$ cat src/rtl/colorizer_pkg.sv
// Shared colour constants, palette-write FSM states and the reset-default palette function
// for the palette colorizer.
package colorizer_pkg;

  localparam logic [7:0] BLACK = 8'h00;
  localparam logic [7:0] WHITE = 8'hFF;
  localparam logic [7:0] GREY  = 8'hDB;
  localparam logic [7:0] RED   = 8'hE0;
  localparam logic [7:0] GREEN = 8'h1C;

  typedef enum logic [0:0] {
    PAL_IDLE      = 1'b0,
    PAL_WAIT_DROP = 1'b1
  } pal_state_e;

  // Reset value of palette entry idx; callers truncate to their colour width.
  function automatic logic [31:0] default_entry(input int idx, input int color_w);
    logic [31:0] ones_v;
    ones_v = (color_w >= 32) ? 32'hFFFF_FFFF : ((32'd1 << color_w) - 32'd1);
    if (color_w == 8) begin
      case (idx)
        32'sd0:  default_entry = {24'h00_0000, WHITE};
        32'sd1:  default_entry = {24'h00_0000, BLACK};
        32'sd2:  default_entry = {24'h00_0000, RED};
        32'sd3:  default_entry = {24'h00_0000, GREY};
        default: default_entry = 32'h0000_0000;
      endcase
    end else begin
      default_entry = (idx == 32'sd0) ? ones_v : 32'h0000_0000;
    end
  endfunction

endpackage

$ cat src/rtl/icon_priority_mux.sv
// Combinational icon layer select: lowest-index opaque, unsuppressed layer wins.
module icon_priority_mux
  import colorizer_pkg::*;
#(
  parameter int COLOR_W   = 8,
  parameter int NUM_ICONS = 2
) (
  input  logic [NUM_ICONS*COLOR_W-1:0] icon,
  input  logic [NUM_ICONS-1:0]         suppress,
  output logic [COLOR_W-1:0]           color,
  output logic                         hit
);

  logic take_s;

  // Walk from the lowest priority upward so layer 0 is written last and wins.
  always_comb begin
    color  = '0;
    hit    = 1'b0;
    take_s = 1'b0;
    for (int i = NUM_ICONS - 1; i >= 0; i--) begin
      take_s = (icon[i*COLOR_W +: COLOR_W] != '0) && !suppress[i];
      color  = take_s ? icon[i*COLOR_W +: COLOR_W] : color;
      hit    = hit | take_s;
    end
  end

endmodule

$ cat src/rtl/palette_colorizer.sv
// Two-stage palette/icon pixel colorizer with a handshaked palette write port.
// Optional icon blinking is enabled by defining PALETTE_COLORIZER_BLINK_EN.
module palette_colorizer
  import colorizer_pkg::*;
#(
  parameter int COLOR_W      = 8,
  parameter int WORLD_W      = 2,
  parameter int NUM_ICONS    = 2,
  parameter int BLINK_FRAMES = 30
) (
  input  logic                         clk,
  input  logic                         reset_n,
  input  logic                         video_on,
  input  logic                         frame_tick,
  input  logic [WORLD_W-1:0]           world,
  input  logic [NUM_ICONS*COLOR_W-1:0] icon,
  input  logic [NUM_ICONS-1:0]         icon_blink,
  input  logic                         pal_req,
  input  logic [WORLD_W-1:0]           pal_addr,
  input  logic [COLOR_W-1:0]           pal_data,
  output logic                         pal_ack,
  output logic [COLOR_W-1:0]           color,
  output logic                         video_on_q
);

  localparam int PAL_DEPTH = 2 ** WORLD_W;

  logic [COLOR_W-1:0]   pal_r [PAL_DEPTH];
  pal_state_e           state_r;
  pal_state_e           state_nxt_s;
  logic                 commit_s;
  logic                 pal_ack_r;
  logic [NUM_ICONS-1:0] suppress_s;
  logic [COLOR_W-1:0]   mux_color_s;
  logic                 mux_hit_s;
  logic [COLOR_W-1:0]   pal1_r;
  logic [COLOR_W-1:0]   icon1_r;
  logic                 hit1_r;
  logic                 von1_r;
  logic [COLOR_W-1:0]   color_r;
  logic                 von2_r;

`ifdef PALETTE_COLORIZER_BLINK_EN
  localparam int CNT_W = (BLINK_FRAMES > 1) ? $clog2(BLINK_FRAMES) : 1;

  logic [CNT_W-1:0] frame_cnt_r;
  logic             blink_phase_r;

  // Frame counter: wraps every BLINK_FRAMES ticks and flips the blink phase.
  always_ff @(posedge clk) begin
    if (!reset_n) begin
      frame_cnt_r   <= '0;
      blink_phase_r <= 1'b0;
    end else if (frame_tick) begin
      if (frame_cnt_r == CNT_W'(BLINK_FRAMES - 1)) begin
        frame_cnt_r   <= '0;
        blink_phase_r <= ~blink_phase_r;
      end else begin
        frame_cnt_r <= frame_cnt_r + {{(CNT_W-1){1'b0}}, 1'b1};
      end
    end
  end

  assign suppress_s = blink_phase_r ? icon_blink : '0;
`else
  logic unused_blink_s;
  assign unused_blink_s = ^{icon_blink, frame_tick};
  assign suppress_s     = '0;
`endif

  // Write FSM: one commit per request; stays in WAIT_DROP until pal_req falls.
  always_comb begin
    state_nxt_s = state_r;
    commit_s    = 1'b0;
    case (state_r)
      PAL_IDLE: begin
        if (pal_req && !video_on) begin
          commit_s    = 1'b1;
          state_nxt_s = PAL_WAIT_DROP;
        end else begin
          state_nxt_s = PAL_IDLE;
        end
      end
      PAL_WAIT_DROP: begin
        if (!pal_req) begin
          state_nxt_s = PAL_IDLE;
        end else begin
          state_nxt_s = PAL_WAIT_DROP;
        end
      end
      default: state_nxt_s = PAL_IDLE;
    endcase
  end

  // Write FSM state and acknowledge pulse.
  always_ff @(posedge clk) begin
    if (!reset_n) begin
      state_r   <= PAL_IDLE;
      pal_ack_r <= 1'b0;
    end else begin
      state_r   <= state_nxt_s;
      pal_ack_r <= commit_s;
    end
  end

  // Palette storage; a read on the commit edge still sees the old entry.
  always_ff @(posedge clk) begin
    if (!reset_n) begin
      for (int i = 0; i < PAL_DEPTH; i++) begin
        pal_r[i] <= COLOR_W'(default_entry(i, COLOR_W));
      end
    end else if (commit_s) begin
      pal_r[pal_addr] <= pal_data;
    end
  end

  icon_priority_mux #(
    .COLOR_W   (COLOR_W),
    .NUM_ICONS (NUM_ICONS)
  ) u_icon_mux (
    .icon     (icon),
    .suppress (suppress_s),
    .color    (mux_color_s),
    .hit      (mux_hit_s)
  );

  // Stage 1: palette lookup and icon selection.
  always_ff @(posedge clk) begin
    if (!reset_n) begin
      pal1_r  <= '0;
      icon1_r <= '0;
      hit1_r  <= 1'b0;
      von1_r  <= 1'b0;
    end else begin
      pal1_r  <= pal_r[world];
      icon1_r <= mux_color_s;
      hit1_r  <= mux_hit_s;
      von1_r  <= video_on;
    end
  end

  // Stage 2: blank outside the active area, otherwise icon over palette.
  always_ff @(posedge clk) begin
    if (!reset_n) begin
      color_r <= '0;
      von2_r  <= 1'b0;
    end else begin
      color_r <= von1_r ? (hit1_r ? icon1_r : pal1_r) : '0;
      von2_r  <= von1_r;
    end
  end

  assign pal_ack    = pal_ack_r;
  assign color      = color_r;
  assign video_on_q = von2_r;

endmodule

$ cat config.mk
export PLATFORM = ihp-sg13g2
export DESIGN_NAME = palette_colorizer
export DESIGN_NICKNAME = d
export VERILOG_FILES = /design/src/rtl/colorizer_pkg.sv /design/src/rtl/icon_priority_mux.sv /design/src/rtl/palette_colorizer.sv
export SDC_FILE = /design/constraint.sdc
export NUM_CORES = 1
export LEC_CHECK = 0
export BUFFER_PORTS_ARGS = -buffer_cell sg13g2_buf_2
export CAP_MARGIN = 20
export CELL_PAD_IN_SITES_DETAIL_PLACEMENT = 0
export CELL_PAD_IN_SITES_GLOBAL_PLACEMENT = 1
export CORE_ASPECT_RATIO = 1.25
export CORE_UTILIZATION = 50
export CTS_CLUSTER_SIZE = 4
export DETAILED_ROUTE_END_ITERATION = 16
export PLACE_DENSITY_LB_ADDON = 0.08
export SYNTH_ARGS = -nofsm -noshare
export SYNTH_HDL_FRONTEND = slang
export SYNTH_SLANG_ARGS = --single-unit
$ cat constraint.sdc
create_clock -name clk -period 1.6 [get_ports clk]
set_clock_uncertainty 0.1 [all_clocks]
set_input_delay 0 -clock clk [delete_from_list [all_inputs] [get_ports clk]]
set_output_delay 0 -clock clk [all_outputs]
set_load 0.05 [all_outputs]
==> out/qor.yml <==
cells_and_area:
  instances_no_fill: 411
  fillers: 417
  drive_gt1_share_pct: 15.6
  n_antenna_cell: 0
  nNetsFinal: 445
  area_growth_pct: 38.6
power:
  p_seq_share_pct: 59.6
  ir_drop_mv: 2.51
  leakage_uw: 0.233
  intPower_uw: 2940
  clkPwrFrac_pct: 33.9
  combPwrFrac_pct: 6.6
  power.density_mw_per_mm2: 495
  p_sw_share_pct: 15.5
  p_switching_uw: 540
critical_path:
  path_common_cell: "dlygate4sd3_1"
  start_kind: "primary input"
  crit_path_top_delay_cell: "dlygate4sd3_1"
  worstPathArrival_ns: 1.70
  path_delay_family: "buffers and inverters"
  worstSetupEndpointType: "flop"
  cp_data_required_time_ns: 1.71
  critPathKind: "primary input to flop"
  worstPathMaxFanout: 3
  crit_buf_inv: 4
  slowest_delay_ns: 0.44
  cp_cell_sequence: "dlygate4sd3_1 > buf_2 > nor4_2 > dlygate4sd3_1 > nand4_1 > dlygate4sd3_1 > and2_1"
synthesis:
  synth.distinct_cells: 25
  ys_ff_latch: 61
  synth_cells: 243
  yosysSeqAreaShare_pct: 59.0
  synth_top_area_share_pct: 59.0
  synthesis.area_sq_mm: 0.00507
  yosys.area.top_type: "dfrbpq_1"
  avgSynthCellArea_sq_um: 20.9
  yosysWarnings: 1
  synthTopCellsByArea: "dfrbpq_1, mux2_1, mux4_1, and2_1, nand2b_1"
sta:
  hold_viol_final: 0
  min_period_ns: 1.59
  period_share_pct: 99.3
  drv_slew: 0
  setup-violations-final: 0
  drv_fanout: 1
  fmax_mhz: 629
  rsz0062_at_grt: "true"
  tightestPinTransition_ns: 0.295
  setup_tns_ns: 0
  slew_headroom_pct: 88.2
routing:
  drt_iter0_markers: 128
  drt_first_pass_iters: 4
  drc: 0
  routed_wl_microns: 8920
  wl_per_cell_microns: 21.7
  routed-via-count: 2149
  vias_per_cell: 5.23
  antenna_left: 0
floorplanning:
  rows: 29
  fp.dieArea_sq_mm: 0.0185
  start_util_pct: 51.5
  nWellTaps: 0
  dieWidth_microns: 125
  core_area_sq_mm: 0.00984
  io_pins: 45
  die_h_microns: 148
flow_run:
  cap_violations: 0
min_path:
  hold_path.class: "primary input to flop"
cts:
  cts.sinks: 61
  cts_inserted_buffers: 17
  clk_path_buf_depth: 2
  tritoncts: "done"
  clkSlewWorstSetupHoldPaths_ns: 0.03
  h-tree-depth: 4
  cts_root_buf: "buf_4"
  clock_latency_ns: 0.32
grt:
  grt_pass1_vias: 2209
  antenna_found_initial: 0
  gr-usage-all-layers_pct: 6.94
  grt_max_degree: 17
  grt_pass1_wl_microns: 14100
  overflow: 0
place:
  hpwl_microns: 6050
  port-buffer-count: 41
  dp.cells: 342
  place.gp.congestion: 0.466
run_status:
  violations: "fanout limit"
  run_status: "finished, violations left"
-- cell families after synthesis --
| kind of cell | Yosys count | synth area share [%] |
|---|---|---|
| flops | 61 | 59.0 |
| mux | 32 | 14.6 |
| buf+inv | 33 | 4.55 |
| other cells | 1 | 0.143 |
| compound gates | 27 | 5.04 |
| simple gates | 89 | 16.7 |
-- worst register-to-register path: cells and delay by family (launching register included) --
| kind | cells | stage delay (ns) |
|---|---|---|
| simple gates | 2 | 0.42 |
| compound gates | 1 | 0.11 |
| flops | 1 | 0.20 |
| buf+inv | 1 | 0.40 |
-- cell type report --
type | instances | area (sq um) | area share (%)
Clock inverter | 3 | 16.3 | 0.232
Sequential cell | 61 | 2990 | 42.5
Tie cell | 61 | 443 | 6.30
Clock buffer | 17 | 392 | 5.58
Inverter | 20 | 111 | 1.58
Timing Repair Buffer | 101 | 1230 | 17.6
Multi-Input combinational cell | 148 | 1840 | 26.2
-- synthesized netlist by cell type --
master    number
dfrbpq_1      61
and2_1        25
mux2_1        24
inv_1         20
nand2b_1      20
a21oi_1       17
nand4_1       11
nor2_1        11
nand2_1        9
mux4_1         8
buf_1          7
a22oi_1        6
o21ai_1        4
buf_2          3
buf_4          3
nor2b_1        2
nor4_1         2
nor4_2         2
or4_1          2
and4_1         1
nand2_2        1
nand2b_2       1
nand3b_1       1
or2_1          1
tiehi          1
-- routing by layer --
layer / GRT usage, % / wire (microns) / vias to the layer above
Metal3: 9.85 / 3650 / 49
Metal2: 19.0 / 4950 / 938
Metal1: - / - / 1162
Metal5: 0 / 0 / -
Metal4: 0.181 / 317 / 0
-- cell usage in the layout (no fill, tap or decap) --
master         count
nand3b_1           1
buf_4              1
nand4_1           11
nor4_2             2
and2_1            25
a21oi_1           17
nor2_1            11
mux2_1            24
nor4_1             2
and4_1             1
dlygate4sd3_1     46
dfrbpq_1          61
inv_1             22
nand2_2            1
buf_8             16
dlygate4sd2_1      1
buf_2             42
tiehi             61
or2_1              1
buf_1             12
mux4_1             8
or4_1              2
o21ai_1            4
nand2_1            9
a22oi_1            6
inv_2              1
nand2b_1          20
nor2b_1            2
nand2b_2           1
-- per-stage QoR --
step           hold WS [ns]  utilization [%]  power [uW]  area [sq um]  setup slack [ns]
4_1_cts             0.00345             71.3        3500          7010            0.0510
5_1_grt              0.0183             71.4        3600          7030           -0.0438
2_1_floorplan       -0.0295                -        2200          5500             0.722
6_report             0.0175             71.4        3480          7030            0.0106
3_5_place_dp         0.0612             59.3        2260          5840             0.452
3_3_place_gp         0.0574             59.3        2260          5840             0.506
-- power groups by stage --
stage | sequential (uW) | clock [uW] | combinational [uW]
CTS | 2070 | 1200 | 223
global placement | 2090 | 0 | 170
detailed placement | 2090 | 0 | 173
global route | 2070 | 1280 | 252
finish | 2070 | 1180 | 229
floorplan | 2100 | 0 | 103
-- repair_timing --
item                                   4_1_cts  5_1_grt
endpoints found under the hold margin       52        3
setup buffers                                0        2
setup endpoints to repair                    0        7
hold buffers                                47        3
resized for setup                            0        2
-- final timing paths --
path	from	end	slack, ns	depth (start not counted)
worst max register to register	state_r$_SDFF_PN0_	pal_r[3][6]$_DFFE_PP_	0.25	4
worst min-delay path	world[0]	pal1_r[6]$_SDFF_PN0_	0.02	3
worst max-delay path	icon[0]	hit1_r$_SDFF_PN0_	0.01	7
worst min register to register	von1_r$_SDFF_PN0_	color[5]$_SDFF_PN0_	0.17	2
-- state kept, by name, summed over array words and instances, names as in the netlist --
signal / flops
pal_r: 32
color: 8
icon1_r: 8
pal1_r: 8
hit1_r: 1
pal_ack: 1
state_r: 1
video_on_q: 1
von1_r: 1
(Power assumes the default switching activity.)
